File: src/rtl/apb_master_arbiter.sv
// rtl/apb_master_arbiter.sv - round-robin APB master shared by several requesters
module apb_master_arbiter #(
  parameter int NO_OF_REQUESTERS  = 2,
  parameter int NO_OF_SLAVES      = 4,
  parameter int ADDRESS_WIDTH     = 32,
  parameter int DATA_WIDTH        = 32,
  parameter int SLAVE_MEMORY_SIZE = 12,
  parameter int SLAVE_MEMORY_GAP  = 2,
  parameter int MAX_WAIT          = 16
) (
  input  logic                                        pclk,
  input  logic                                        preset_n,
  input  logic [NO_OF_REQUESTERS-1:0]                 req_valid,
  output logic [NO_OF_REQUESTERS-1:0]                 req_ready,
  input  logic [NO_OF_REQUESTERS-1:0]                 req_write,
  input  logic [NO_OF_REQUESTERS*ADDRESS_WIDTH-1:0]   req_addr,
  input  logic [NO_OF_REQUESTERS*DATA_WIDTH-1:0]      req_wdata,
  input  logic [NO_OF_REQUESTERS*(DATA_WIDTH/8)-1:0]  req_strb,
  input  logic [NO_OF_REQUESTERS*3-1:0]               req_prot,
  output logic [NO_OF_REQUESTERS-1:0]                 rsp_valid,
  output logic [DATA_WIDTH-1:0]                       rsp_rdata,
  output logic                                        rsp_err,
  output logic [7:0]                                  rsp_wait_states,
  output logic [ADDRESS_WIDTH-1:0]                    paddr,
  output logic [NO_OF_SLAVES-1:0]                     pselx,
  output logic                                        penable,
  output logic                                        pwrite,
  output logic [DATA_WIDTH-1:0]                       pwdata,
  output logic [DATA_WIDTH/8-1:0]                     pstrb,
  output logic [2:0]                                  pprot,
  input  logic [DATA_WIDTH-1:0]                       prdata,
  input  logic                                        pready,
  input  logic                                        pslverr
);

  localparam int STRB_WIDTH = DATA_WIDTH / 8;
  localparam int GW         = (NO_OF_REQUESTERS > 1) ? $clog2(NO_OF_REQUESTERS) : 1;
  localparam int WCW        = 16;
  localparam logic [63:0] STRIDE = 64'(SLAVE_MEMORY_SIZE + SLAVE_MEMORY_GAP) * 64'd1024;
  localparam logic [63:0] WINDOW = 64'(SLAVE_MEMORY_SIZE) * 64'd1024;
  localparam logic [NO_OF_REQUESTERS-1:0] REQ_ONE  = NO_OF_REQUESTERS'(1);
  localparam logic [GW-1:0]               LAST_RST = GW'(NO_OF_REQUESTERS - 1);
  localparam logic [WCW-1:0]              WAIT_MAX = WCW'(MAX_WAIT);

  typedef enum logic [1:0] {S_IDLE, S_SETUP, S_ACCESS, S_ERR} state_t;

  state_t                  state, state_next;
  logic [GW-1:0]           last_grant, gnt_q, win;
  logic                    found, grant, dec_hit, timeout;
  logic [WCW-1:0]          wait_cnt;
  logic [7:0]              wait_sat;
  logic [NO_OF_SLAVES-1:0] sel_q, dec_sel;
  logic [ADDRESS_WIDTH-1:0] win_addr;
  logic [DATA_WIDTH-1:0]   win_wdata;
  logic [STRB_WIDTH-1:0]   win_strb;
  logic [2:0]              win_prot;
  logic                    win_write;
  logic [63:0]             addr_ext;

  // Round-robin pick starting one past the last grant, then mux the winner's fields
  always_comb begin
    found     = 1'b0;
    win       = '0;
    win_addr  = '0;
    win_wdata = '0;
    win_strb  = '0;
    win_prot  = '0;
    win_write = 1'b0;
    for (int k = 1; k <= NO_OF_REQUESTERS; k++) begin
      for (int i = 0; i < NO_OF_REQUESTERS; i++) begin
        if (!found && req_valid[i] && ((int'(last_grant) + k) % NO_OF_REQUESTERS) == i) begin
          found = 1'b1;
          win   = GW'(i);
        end
      end
    end
    for (int i = 0; i < NO_OF_REQUESTERS; i++) begin
      if (win == GW'(i)) begin
        win_addr  = req_addr[i*ADDRESS_WIDTH +: ADDRESS_WIDTH];
        win_wdata = req_wdata[i*DATA_WIDTH +: DATA_WIDTH];
        win_strb  = req_strb[i*STRB_WIDTH +: STRB_WIDTH];
        win_prot  = req_prot[i*3 +: 3];
        win_write = req_write[i];
      end
    end
  end

  // Fixed memory map decode of the winning address; gaps and out-of-range miss
  always_comb begin
    addr_ext = 64'(win_addr);
    dec_sel  = '0;
    for (int i = 0; i < NO_OF_SLAVES; i++) begin
      if ((addr_ext >= 64'(i) * STRIDE) && (addr_ext < 64'(i) * STRIDE + WINDOW)) begin
        dec_sel[i] = 1'b1;
      end
    end
  end

  assign dec_hit  = |dec_sel;
  assign grant    = preset_n && (state == S_IDLE) && found;
  assign timeout  = (wait_cnt == WAIT_MAX);
  assign wait_sat = (wait_cnt > WCW'(255)) ? 8'hFF : wait_cnt[7:0];

  // State register
  always_ff @(posedge pclk or negedge preset_n) begin
    if (!preset_n) state <= S_IDLE;
    else           state <= state_next;
  end

  // Next-state logic
  always_comb begin
    state_next = state;
    case (state)
      S_IDLE:   if (grant) state_next = dec_hit ? S_SETUP : S_ERR;
      S_SETUP:  state_next = S_ACCESS;
      S_ACCESS: if (pready || timeout) state_next = S_IDLE;
      S_ERR:    state_next = S_IDLE;
      default:  state_next = S_IDLE;
    endcase
  end

  // Combinational outputs: grant strobe and APB select/enable phases
  always_comb begin
    req_ready = '0;
    pselx     = '0;
    penable   = 1'b0;
    if (grant) req_ready = REQ_ONE << win;
    if (state == S_SETUP) pselx = sel_q;
    if (state == S_ACCESS) begin
      pselx   = sel_q;
      penable = 1'b1;
    end
  end

  // Request capture at grant, wait counting and registered responses
  always_ff @(posedge pclk or negedge preset_n) begin
    if (!preset_n) begin
      last_grant      <= LAST_RST;
      gnt_q           <= '0;
      sel_q           <= '0;
      wait_cnt        <= '0;
      paddr           <= '0;
      pwrite          <= 1'b0;
      pwdata          <= '0;
      pstrb           <= '0;
      pprot           <= '0;
      rsp_valid       <= '0;
      rsp_rdata       <= '0;
      rsp_err         <= 1'b0;
      rsp_wait_states <= '0;
    end else begin
      rsp_valid <= '0;
      if (grant) begin
        last_grant <= win;
        gnt_q      <= win;
        sel_q      <= dec_sel;
        wait_cnt   <= '0;
        paddr      <= win_addr;
        pwrite     <= win_write;
        pwdata     <= win_wdata;
        pstrb      <= win_write ? win_strb : '0;
        pprot      <= win_prot;
      end
      case (state)
        S_ACCESS: begin
          if (pready) begin
            rsp_valid       <= REQ_ONE << gnt_q;
            rsp_err         <= pslverr;
            rsp_rdata       <= pwrite ? '0 : prdata;
            rsp_wait_states <= wait_sat;
          end else if (timeout) begin
            rsp_valid       <= REQ_ONE << gnt_q;
            rsp_err         <= 1'b1;
            rsp_rdata       <= '0;
            rsp_wait_states <= wait_sat;
          end else begin
            wait_cnt <= wait_cnt + WCW'(1);
          end
        end
        S_ERR: begin
          rsp_valid       <= REQ_ONE << gnt_q;
          rsp_err         <= 1'b1;
          rsp_rdata       <= '0;
          rsp_wait_states <= '0;
        end
        default: ;
      endcase
    end
  end

endmodule

File: config.mk
export PLATFORM = ihp-sg13g2
export DESIGN_NAME = apb_master_arbiter
export DESIGN_NICKNAME = d
export VERILOG_FILES = /design/src/rtl/apb_master_arbiter.sv
export SDC_FILE = /design/constraint.sdc
export NUM_CORES = 1
export LEC_CHECK = 0
export BUFFER_PORTS_ARGS = -buffer_cell sg13g2_buf_2
export CORE_AREA = 20 20 188 191
export DETAILED_ROUTE_END_ITERATION = 16
export DIE_AREA = 0 0 208 211
export PLACE_DENSITY = 0.74
export SLEW_MARGIN = 10
export SYNTH_ARGS = -nofsm -noshare
export SYNTH_HDL_FRONTEND = slang
export SYNTH_SLANG_ARGS = --single-unit
export TNS_END_PERCENT = 20
File: constraint.sdc
create_clock -name pclk -period 1.55 [get_ports pclk]
set_input_delay 0.31 -clock pclk [delete_from_list [all_inputs] [get_ports pclk]]
set_output_delay 0.31 -clock pclk [all_outputs]
set_load 0.05 [all_outputs]
### After elaboration in Yosys (flattened, before gate mapping)

Index checks and enable logic that the tools add are counted.
Widths: inputs -> output; s select.

* word-level logic and storage cells: 104
* input bits: 182
* flip-flop bits (word level): 139

* shift operators: 2
* bitwise gates (word level): 2
* $add $sub $neg: 3
* eq/ne operators: 9
* order comparisons: 8
* reductions and logical operators: 23
* mux-type cells: 43

Operator list (count)
* $mux 32: 5
* $logic_not 32->1: 2
* $lt 32x16->1 const B: 2
* $mux 16: 4
* $pmux 32 s2: 1
* $ge 32x14->1 const B: 1
* $ge 32x15->1 const B: 1
* $ge 32x16->1 const B: 1
* $lt 32x14->1 const B: 1
* $lt 32x15->1 const B: 1
* $mux 8: 3
* $add 16x1->16 const B: 1
* $eq 16x5->1 const B: 1
* $gt 16x8->1 const B: 1
* $mux 4: 4
* $pmux 8 s2: 1
* $mux 1: 15
* $logic_and 1x1->1: 12
* $mux 2: 6
* $eq 2x2->1 const B: 4
* $pmux 2 s4: 1
* $ne 2x2->1 const B: 2
* $pmux 2 s2: 1
* $reduce_and 2->1: 2
* other kinds (12): 17

### Longest topological paths before layout

Gate-level depths: netlist (run 1).

* word-level depth: 25
* mapped depth: 9
* mapped depth without buffers: 6

### Worst setup path after synthesis (run 1)

No wires, ideal clock.

* path kind: input to output
* start: input port req_valid[1]
* end: output port req_ready[0]
* stages: 7
* slack: 37 ps
* arrival time: 1203 ps
* cells stage by stage: buf_4 -> nor2_1 -> nor3_1 -> nand2b_1 -> buf_4 -> buf_1 -> nor2_1

* longest elaborated chain between the ends: 13
* elaborated cells on any way between the ends: 17
* those cells by class: shift: 1; mux: 7; reduce/logical: 9

Ends and longest elaborated chain
* start: declaration: line 13 `input logic [NO_OF_REQUESTERS-1:0] req_valid,`
* $logic_and 1x1->1 (2 in a row): line 71 `if (!found && req_valid[i] && ((int'(last_grant) + k) % NO_OF_REQUESTERS) == i) begin`
* $mux 1: line 71
* $logic_not 1->1: line 71
* $logic_and 1x1->1 (2 in a row): line 71
* $mux 1: line 71
* $logic_not 1->1: line 71
* $logic_and 1x1->1 (2 in a row): line 71
* $mux 1: line 71
* $shl 1x1->2 / $logic_and 1x1->1 (equally long branches): line 127, 100
* $mux 2 *: line 127 `if (grant) req_ready = REQ_ONE << win;`
* end: declaration: line 14 `output logic [NO_OF_REQUESTERS-1:0] req_ready,`

Mark *: on every way between the ends. The rest lies on a longest branch, timed or not.

### Worst setup path after layout (run 1)

* start: register last_grant
* end: output port req_ready[0]

* longest elaborated chain between the ends: 19
* elaborated cells on any way between the ends: 28
* those cells by class: add/sub: 2; eq/ne: 2; shift: 1; mux: 8; bitwise: 2; reduce/logical: 13

Ends and longest elaborated chain
* start: declaration: line 48 `logic [GW-1:0] last_grant, gnt_q, win;`
* start signal: assignment: line 154 `last_grant <= win;`
* $add 1x1->1: line 71
* $and 1x1->1 (no source line)
* $logic_not 32->1: line 71
* $logic_and 1x1->1: line 71
* $mux 1: line 71
* $logic_not 1->1: line 71
* $logic_and 1x1->1 (2 in a row): line 71
* $mux 1: line 71
* $logic_not 1->1: line 71
* $logic_and 1x1->1 (2 in a row): line 71
* $mux 1: line 71
* $logic_not 1->1: line 71
* $logic_and 1x1->1 (2 in a row): line 71
* $mux 1: line 71
* $shl 1x1->2 / $logic_and 1x1->1 (equally long branches): line 127, 100
* $mux 2 *: line 127

Marked as above.

==> flow_metrics.tcl, run 1 <==
set metrics [dict create \
    status "finished, violations left" \
    failed_checks "max-fanout violations" \
    io_pins 304 \
    hold_violations 0 \
    num_vias 5627 \
    syn_area_per_cell_um2 20.10 \
    holdPathStages 3 \
    clock_skew_ps 4.289 \
    clock_latency_ps 360 \
    tightest_slew_ps 291.0 \
    cts_tree "done" \
    path_max_fanout 8 \
    clock_path_buffers 3 \
    rsz0062_at_grt "true" \
    syn_area_um2 12460 \
    critPathSlowestCell "dfrbpq_1" \
    synth_top_cell_area_share 0.5465 \
    syn_inst 620 \
    path_depth 5 \
    cp_top_family "simple AND/OR/NAND/NOR gates" \
    synth_xor_xnor_area_share 0.002330 \
    timing.rr.start "wait_cnt[6]" \
    fp.dieH_um 211 \
    wl_per_cell_um 29.25 \
    pwr_density_cell_nw_per_um2 1044 \
    period_minus_slack_ps 1504 \
    antenna_found_initial 0 \
    synth_nets 802 \
    chipWidth_um 208 \
    grt_max_degree 17 \
    synth.distinct_cells 33 \
    min_from "prdata[6]" \
    synth-compound-area-share 0.06420 \
    critPathKind "reg -> out" \
    cts_root_buf "buf_8" \
    gp_congestion 0.6472 \
    final_cells 1019 \
    cts_buffers 49 \
    dp_cells 956 \
    reg2reg_slack_ps 140 \
    whs_ps 105.2 \
    crit_path_frequent_cell "buf_4" \
    vias_per_cell 5.522 \
    path_buf_inv 2 \
    cts_max_level 5 \
    synth_top_area_cell "dfrbpq_1" \
    initial_core_util 0.4473 \
    synth_comb_area_leader "multiplexers" \
    yosys-top-cells-count "mux2_1 (143), dfrbpq_1 (139), o21ai_1 (59)" \
    grt_pass1_wl_um 44060 \
    antenna_cells 0 \
    synthSimpleGateAreaFrac 0.1134 \
    grt_pass1_vias 6214 \
    rr_worst_depth 7 \
    fillers 1383 \
    critical_path_required_ps 1240 \
    die-area_um2 43890 \
    routed_wl_um 29810 \
    seq_area_frac_synth 0.5465 \
    ir_worst_vdd_mv 14.32 \
    slew_violations 0 \
    r2r-end "rsp_wait_states[7]" \
    p_leak_nw 824.6 \
    grt_usage 0.08930 \
    setup.worst_path.start_class "flop" \
    critPathCaptureType "primary output" \
    drv_cap 0 \
    post-place-ws_ps 67.38 \
    design.core.area_um2 27860 \
    drt-initial-drc-count 166 \
    min_path_type "in -> reg" \
    synth.area.top_cells "dfrbpq_1 (55%), mux2_1 (21%), o21ai_1 (4.3%), nand2_1 (3.1%), inv_1 (2.4%)" \
    fmaxAchievable_ghz 0.6650 \
    setup_slack_ps 46.20 \
    max_stage_delay_ps 190 \
    num_rows 44 \
    drv_fanout 1 \
    area_growth_pct 36.69 \
    synth_mux_area_frac 0.2098 \
    path_cells "nand2b_2 > and2_2 > buf_4 > nor2_1 > buf_4" \
    synth-seq-cells 139 \
    nets 1192 \
    drt_pass1_iterations 4 \
    ys_warn_count 1 \
    drc 0 \
    ant_nets 0 \
    drive_above_1_share 0.3857 \
    path_clk_slew_ps 30 \
    n_tap_cell 0 \
    min_to "rsp_rdata[6]" \
    post-route-period-util 0.9702 \
    port_buffers 303 \
    setup_viol 0 \
    yosys_most_used_dff "dfrbpq_1" \
    grt_overflow 0 \
    cts_sinks 139 \
    synth.most_common_cell "mux2_1" \
    dp_hpwl_um 24610 \
    crit_arrival_ps 1190 \
    max-slew-margin-rel 0.8840 \
]
-- worst reg2reg max path: stages, from the launching register on --
cell and delay, ps:
dfrbpq_1 220, or4_2 270, nor4_2 130, a21oi_1 150, nor2_2 100, buf_2 130, buf_1 170, o21ai_1 110
-- state kept, by name, indices dropped and copies added, names as in the netlist --
| name | count |
|---|---|
| pstrb | 4 |
| paddr | 32 |
| rsp_rdata | 32 |
| last_grant | 1 |
| wait_cnt | 16 |
| gnt_q | 1 |
| pprot | 3 |
| pwdata | 32 |
| state | 2 |
| sel_q | 4 |
| pwrite | 1 |
| rsp_err | 1 |
| rsp_valid | 2 |
| rsp_wait_states | 8 |
-- layout by cell type, fill, tap and decap left out, types with 3 or more instances in the layout --
master	count
nor2_2	5
nand2b_1	9
o21ai_1	59
a22oi_1	3
and3_1	3
a21o_1	6
nor2b_1	3
a21oi_1	14
buf_8	41
nand2_1	52
buf_16	16
dfrbpq_1	138
or2_1	3
nor4_1	10
nor3_1	4
nand3_1	19
buf_4	8
mux2_1	143
nand4_1	7
buf_1	49
and2_1	14
inv_1	65
nor2_1	19
buf_2	310
-- routing by layer --
metal / global-route usage / wire (µm)
Metal2: 0.2015 / 14850
Metal3: 0.1585 / 14620
Metal4: 0.0006984 / 342
Metal5: 0 / 0
-- per-stage QoR --
step / cell area (µm²) / total power, mW / TNS (ps) / utilization
2_1_floorplan: 12460 / 11.60 / 0 / -
3_3_place_gp: 15400 / 13.43 / 0 / 0.5526
3_5_place_dp: 15400 / 13.50 / 0 / 0.5526
4_1_cts: 17000 / 17.89 / 0 / 0.6101
5_1_grt: 17030 / 18.50 / -40.38 / 0.6114
6_report: 17030 / 17.79 / 0 / 0.6114
-- power by group --
part	switching [mW]	total [mW]	internal, mW
combinational	3.88	5.98	2.10
sequential	0.518	7.47	6.95
clock	1.27	4.34	3.08
total	5.66	17.8	12.1
-- area by class of cell --
cell class              count  area [µm²]  share of cell area
flip-flops and latches    139        6811              0.3999
multi-input cells         389        4873              0.2861
repair buffers            375        3473              0.2039
clock buffers              49        1504             0.08830
inverters                  56       312.1             0.01832
clock inverters            11       59.88            0.003515
-- logic make-up (layout without fill, tap and decap cells) --
| family | Yosys count | count (layout) |
|---|---|---|
| buffers and inverters | 92 | 491 |
| xor gates and xnor gates | 2 | 2 |
| muxes | 144 | 144 |
| DFF | 139 | 139 |
| and+or+nand+nor | 159 | 159 |
| AOI/OAI and AO/OA | 84 | 84 |
-- what timing repair did --
| item | CTS | global route |
|---|---|---|
| pin swaps | 0 | 1 |
| setup buffers | 2 | 1 |
| endpoints found under the setup margin | 6 | 6 |
| resized for setup | 7 | 5 |
| hold buffers | 0 | 0 |
-- worst max path at each step --
stage / startpoint / to / slack (ps)
floorplan: req_valid[1] / req_ready[0] / 40
global placement: preset_n / rsp_rdata[10] / 90
detailed placement: preset_n / paddr[24] / 70
CTS: state[1] / req_ready[1] / 0.09
global route: last_grant / req_ready[0] / -40
finish: last_grant / req_ready[0] / 50
No activity file was read; power rests on OpenSTA's default activity.
==> inputs of run 2 (changes only) <==
--- a/config.mk
+++ b/config.mk
@@ -5,7 +5,7 @@
 export SDC_FILE = /design/constraint.sdc
 export NUM_CORES = 1
 export LEC_CHECK = 0
-export BUFFER_PORTS_ARGS = -buffer_cell sg13g2_buf_2
+export BUFFER_PORTS_ARGS = -buffer_cell sg13g2_buf_1
 export CORE_AREA = 20 20 188 191
 export DETAILED_ROUTE_END_ITERATION = 16
 export DIE_AREA = 0 0 208 211
==> flow_metrics.tcl, run 2 (synthesis gave the netlist of run 1 again) <==
set metrics [dict create \
    status "finished, violations left" \
    failed_checks "max-fanout violations" \
    netSwitchingFraction 0.3236 \
    critical_path_required_ps 1240 \
    setup.worst_path.start_class "flop" \
    dr_wl_metal3_um 14370 \
    ant_nets 0 \
    nets 1198 \
    design.core.area_um2 27860 \
    p_leak_nw 831.9 \
    slew_violations 0 \
    drive_above_1_share 0.09073 \
    wl_per_cell_um 28.61 \
    finalInstanceArea_um2 16530 \
    num_rows 44 \
    gp_congestion 0.6442 \
    n_tap_cell 0 \
    layout_top_registers "paddr x32, pwdata x32, rsp_rdata x32" \
    routed-wl-metal4_um 361 \
    die-area_um2 43890 \
    antenna_found_initial 0 \
    hold_violations 0 \
    rsz0062_at_grt "false" \
    io_pins 304 \
    clock_path_buffers 3 \
    max-slew-margin-rel 0.8935 \
    routed_wl_um 29330 \
    tns_ps 0 \
    post-route-period-util 0.9469 \
    clock_latency_ps 370 \
    metal2_length_um 14600 \
    drt_pass1_iterations 4 \
    grt_pass1_vias 6044 \
    path_max_fanout 5 \
    drv_fanout 1 \
    critPathKind "reg -> out" \
    initial_core_util 0.4473 \
    p_clk_frac 0.250 \
    final_cell_mix "buf_1 (353), mux2_1 (143), dfrbpq_1 (138)" \
    fmaxAchievable_ghz 0.6813 \
    placed_area_um2 14920 \
    drt-initial-drc-count 165 \
    cts_max_level 5 \
    cts_sinks 139 \
    antenna_cells 0 \
    grt_pass1_wl_um 42730 \
    critPathSlowestCell "dfrbpq_1" \
    pwr_density_cell_nw_per_um2 1053 \
    dp_hpwl_um 24280 \
    path_cells "nand2b_2 > inv_2 > or2_1 > and2_1 > buf_4" \
    max_stage_delay_ps 210 \
    setup_viol 0 \
    drv_cap 0 \
    grt_max_degree 17 \
    min_path_type "in -> reg" \
    path_clk_slew_ps 30 \
    ir_worst_vdd_mv 25.18 \
    cts_buffers 49 \
    grt_usage 0.08681 \
    crit_arrival_ps 1160 \
    power_frac_seq 0.428 \
    port_buffers 303 \
    cts_root_buf "buf_8" \
    clock_skew_ps 5.853 \
    period_minus_slack_ps 1468 \
    drc 0 \
    internal_power_mw 11.77 \
    fillers 1410 \
    final_common_cell "buf_1" \
    area_growth_pct 32.63 \
    grt_overflow 0 \
    p_sw_mw 5.632 \
    num_vias 5627 \
    cts_hold_buf 0 \
    cts_tree "done" \
    fp.dieH_um 211 \
    tightest_slew_ps 267.1 \
    chipWidth_um 208 \
    critPathCaptureType "primary output" \
    vias_per_cell 5.490 \
    combinationalPowerShare 0.322 \
]
[run 2: cell count changes in the layout (fill, tap and decap cells not counted), sizes merged]
cell / before / now
buf: 424 / 430
[run 2: layout make-up]
| class | instances | area [µm²] | share of cell area |
|---|---|---|---|
| multi-input combinational | 389 | 4864 | 0.2943 |
| inverter | 56 | 312.1 | 0.01888 |
| clock inverter | 11 | 59.88 | 0.003623 |
| sequential | 139 | 6811 | 0.4121 |
| clock buffer | 49 | 1504 | 0.09101 |
| timing repair buffer | 381 | 2976 | 0.1800 |
[run 2: worst paths after layout]
check	to	start	cells after the start	slack (ps)
min in group asynchronous	paddr[4]	preset_n	2	330
max in group asynchronous	rsp_rdata[6]	preset_n	5	460
worst max-delay path	pselx[3]	state[0]	5	80
worst min-delay path	rsp_rdata[6]	prdata[6]	3	110
worst max register to register	rsp_wait_states[6]	wait_cnt[3]	7	140
worst min register to register	rsp_valid[0]	gnt_q	1	260
[run 2: what timing repair did]
action,in CTS,in global routing
endpoints found under the setup margin,6,5
resized for setup,8,4
gates cloned,0,0
setup buffers,0,1
pin swaps,0,1
[run 2: metal layers]
layer   up-vias  global-route usage  share of wire
Metal5        -                   0              0
Metal3       46              0.1518           0.49
Metal1     3036                   -              -
Metal2     2545              0.1994           0.50
Metal4        0                   0          0.012
[run 2: worst max-delay path: cells and delay by family (launching register included)]
kind	cells	cell delay, ps
and+or+nand+nor	3	370
buffers and inverters	2	210
DFF	1	210
[run 2: stage by stage]
| step | power [mW] | cells | hold slack (ps) | setup WS (ps) | utilization |
|---|---|---|---|---|---|
| detailed placement | 13.12 | 964 | 262.2 | 73.05 | 0.5354 |
| global route | 18.08 | 1025 | 86.72 | 10.19 | 0.5932 |
| CTS | 17.51 | 1024 | 79.95 | 1.068 | 0.5922 |
| floorplan | 11.60 | 620 | 241.0 | 36.55 | - |
| global placement | 13.05 | 964 | 263.8 | 96.36 | 0.5354 |
| finish | 17.40 | 1025 | 107.8 | 82.28 | 0.5932 |
[run 2: power groups by stage]
stage | sequential [mW] | combinational [mW] | clock (mW)
floorplan | 9.70 | 1.91 | 0
global placement | 7.48 | 5.58 | 0
detailed placement | 7.47 | 5.65 | 0
CTS | 7.47 | 5.65 | 4.39
global route | 7.58 | 5.95 | 4.55
finish | 7.45 | 5.61 | 4.34
==> inputs of run 3 (changes only) <==
--- a/config.mk
+++ b/config.mk
@@ -5,11 +5,10 @@
 export SDC_FILE = /design/constraint.sdc
 export NUM_CORES = 1
 export LEC_CHECK = 0
-export BUFFER_PORTS_ARGS = -buffer_cell sg13g2_buf_1
 export CORE_AREA = 20 20 188 191
 export DETAILED_ROUTE_END_ITERATION = 16
 export DIE_AREA = 0 0 208 211
-export PLACE_DENSITY = 0.74
+export DONT_BUFFER_PORTS = 1
 export SLEW_MARGIN = 10
 export SYNTH_ARGS = -nofsm -noshare
 export SYNTH_HDL_FRONTEND = slang
==> flow_metrics.tcl, run 3 (synthesis gave the netlist of run 1 again) <==
set metrics [dict create \
    status "finished, violations left" \
    failed_checks "max-fanout violations" \
    n_tap_cell 0 \
    drc 0 \
    drt_pass1_iterations 4 \
    grt_usage 0.08370 \
    cts_buffers 49 \
    max-slew-margin-rel 0.8656 \
    drv_cap 0 \
    clock_skew_ps 10.40 \
    slew_violations 0 \
    min_to "rsp_rdata[6]" \
    grt_pass1_wl_um 40230 \
    nets 881 \
    final_common_cell "mux2_1" \
    critical_path_required_ps 1240 \
    path_cells "nand2b_2 > inv_2 > or2_1 > and2_2" \
    area_growth_pct 14.14 \
    design.core.area_um2 27860 \
    grt_pass1_vias 5026 \
    routed_wl_um 28180 \
    drt-initial-drc-count 247 \
    drive_above_1_share 0.1285 \
    hold_violations 0 \
    reg2reg_slack_ps 150 \
    wl_per_cell_um 39.80 \
    setup.worst_path.start_class "flop" \
    port_buffers 0 \
    fp.dieH_um 211 \
    cts_root_buf "buf_8" \
    path_max_fanout 5 \
    holdPathStages 2 \
    clock_path_buffers 3 \
    num_vias 4761 \
    critPathCaptureType "primary output" \
    critPathKind "reg -> out" \
    layout_top_registers "paddr x32, pwdata x32, rsp_rdata x32" \
    io_pins 304 \
    chipWidth_um 208 \
    p_leak_nw 961.8 \
    min_path_type "in -> reg" \
    setup_viol 0 \
    pwr_density_cell_nw_per_um2 1175 \
    cts_tree "done" \
    timing.rr.start "state[1]" \
    fmaxAchievable_ghz 0.6853 \
    num_rows 44 \
    max_stage_delay_ps 220 \
    vias_per_cell 6.725 \
    critPathSlowestCell "dfrbpq_1" \
    placed_area_um2 12520 \
    gp_congestion 0.6612 \
    grt_overflow 0 \
    final_cell_mix "mux2_1 (143), dfrbpq_1 (139), inv_1 (65)" \
    ant_nets 0 \
    antenna_cells 0 \
    p_total_mw 16.71 \
    antenna_found_initial 0 \
    ir_worst_vdd_mv 10.84 \
    rr_worst_depth 12 \
    dp_hpwl_um 22290 \
    period_minus_slack_ps 1459 \
    finalInstanceArea_um2 14220 \
    die-area_um2 43890 \
    min_from "prdata[6]" \
    rsz0062_at_grt "true" \
    tightest_slew_ps 336.9 \
    crit_arrival_ps 1150 \
    clock_latency_ps 370 \
    r2r-end "sel_q[3]" \
    initial_core_util 0.4473 \
    cts_max_level 5 \
    path_clk_slew_ps 30 \
    cts_sinks 139 \
    grt_max_degree 141 \
    post-route-period-util 0.9415 \
    drv_fanout 1 \
]
-- run 3: cell count changes in the layout (fill, tap and decap cells not counted) --
cell	previous run	this run
nand2b_1	9	8
nor3_2	0	1
nor3_1	5	4
buf_8	41	42
buf_4	8	2
buf_2	12	10
nand2b_2	2	3
dlygate4sd3_1	0	1
dfrbpq_2	1	0
and2_1	15	11
dfrbpq_1	138	139
and2_2	0	4
buf_1	353	42
-- run 3: report_power, final --
| group | total [mW] | internal (mW) | switching (mW) |
|---|---|---|---|
| registers | 10.1 | 6.96 | 3.14 |
| logic | 2.24 | 1.27 | 0.965 |
| clock network | 4.37 | 3.08 | 1.30 |
-- run 3: metrics by stage --
stage	util	cells	setup WS [ps]	hold slack [ps]	TNS (ps)
after floorplan	-	620	36.55	241.0	0
after CTS	0.5059	694	12.61	19.03	0
after detailed placement	0.4493	634	-138.6	256.6	-1083
final	0.5105	708	90.73	37.54	0
after global placement	0.4491	633	47.08	254.4	0
after global routing	0.5105	708	-23.04	1.754	-23.74
-- run 3: repair_timing --
item	in CTS	in global routing
hold buffers	0	1
gates resized for setup	6	3
pin swaps	1	2
setup buffers	0	14
hold endpoints to repair	0	1
endpoints found under the setup margin	5	6
-- run 3: layout make-up --
cell class	count	area [µm²]
clock buffers	49	1504
clock inverters	11	59.88
fillers	1494	13640
inverters	56	312.1
multi-input cells	389	4884
flip-flops and latches	139	6809
repair buffers	64	653.2
-- run 3: worst max-delay path by stage --
stage | from | end | slack, ps | cells after the start
floorplan | req_valid[1] | req_ready[0] | 40 | 7
finish | state[0] | pselx[0] | 90 | 4
global route | preset_n | sel_q[3] | -20 | 13
CTS | last_grant | req_ready[1] | 10 | 4
global placement | preset_n | wait_cnt[6] | 50 | 8
detailed placement | preset_n | paddr[9] | -140 | 8
-- run 3: worst max-delay path, delay by kind of cell (launching register included) --
kind	cells	cell delay [ps]
AND/OR/NAND/NOR	3	490
flip-flops	1	220
buffers and inverters	1	80
-- run 3: layer usage --
layer   up-vias  GRT usage  wire length, µm
Metal2     2281     0.1907            13810
Metal1     2400          -                -
Metal4        0          0              418
Metal5        -          0                0
Metal3       80     0.1476            13950
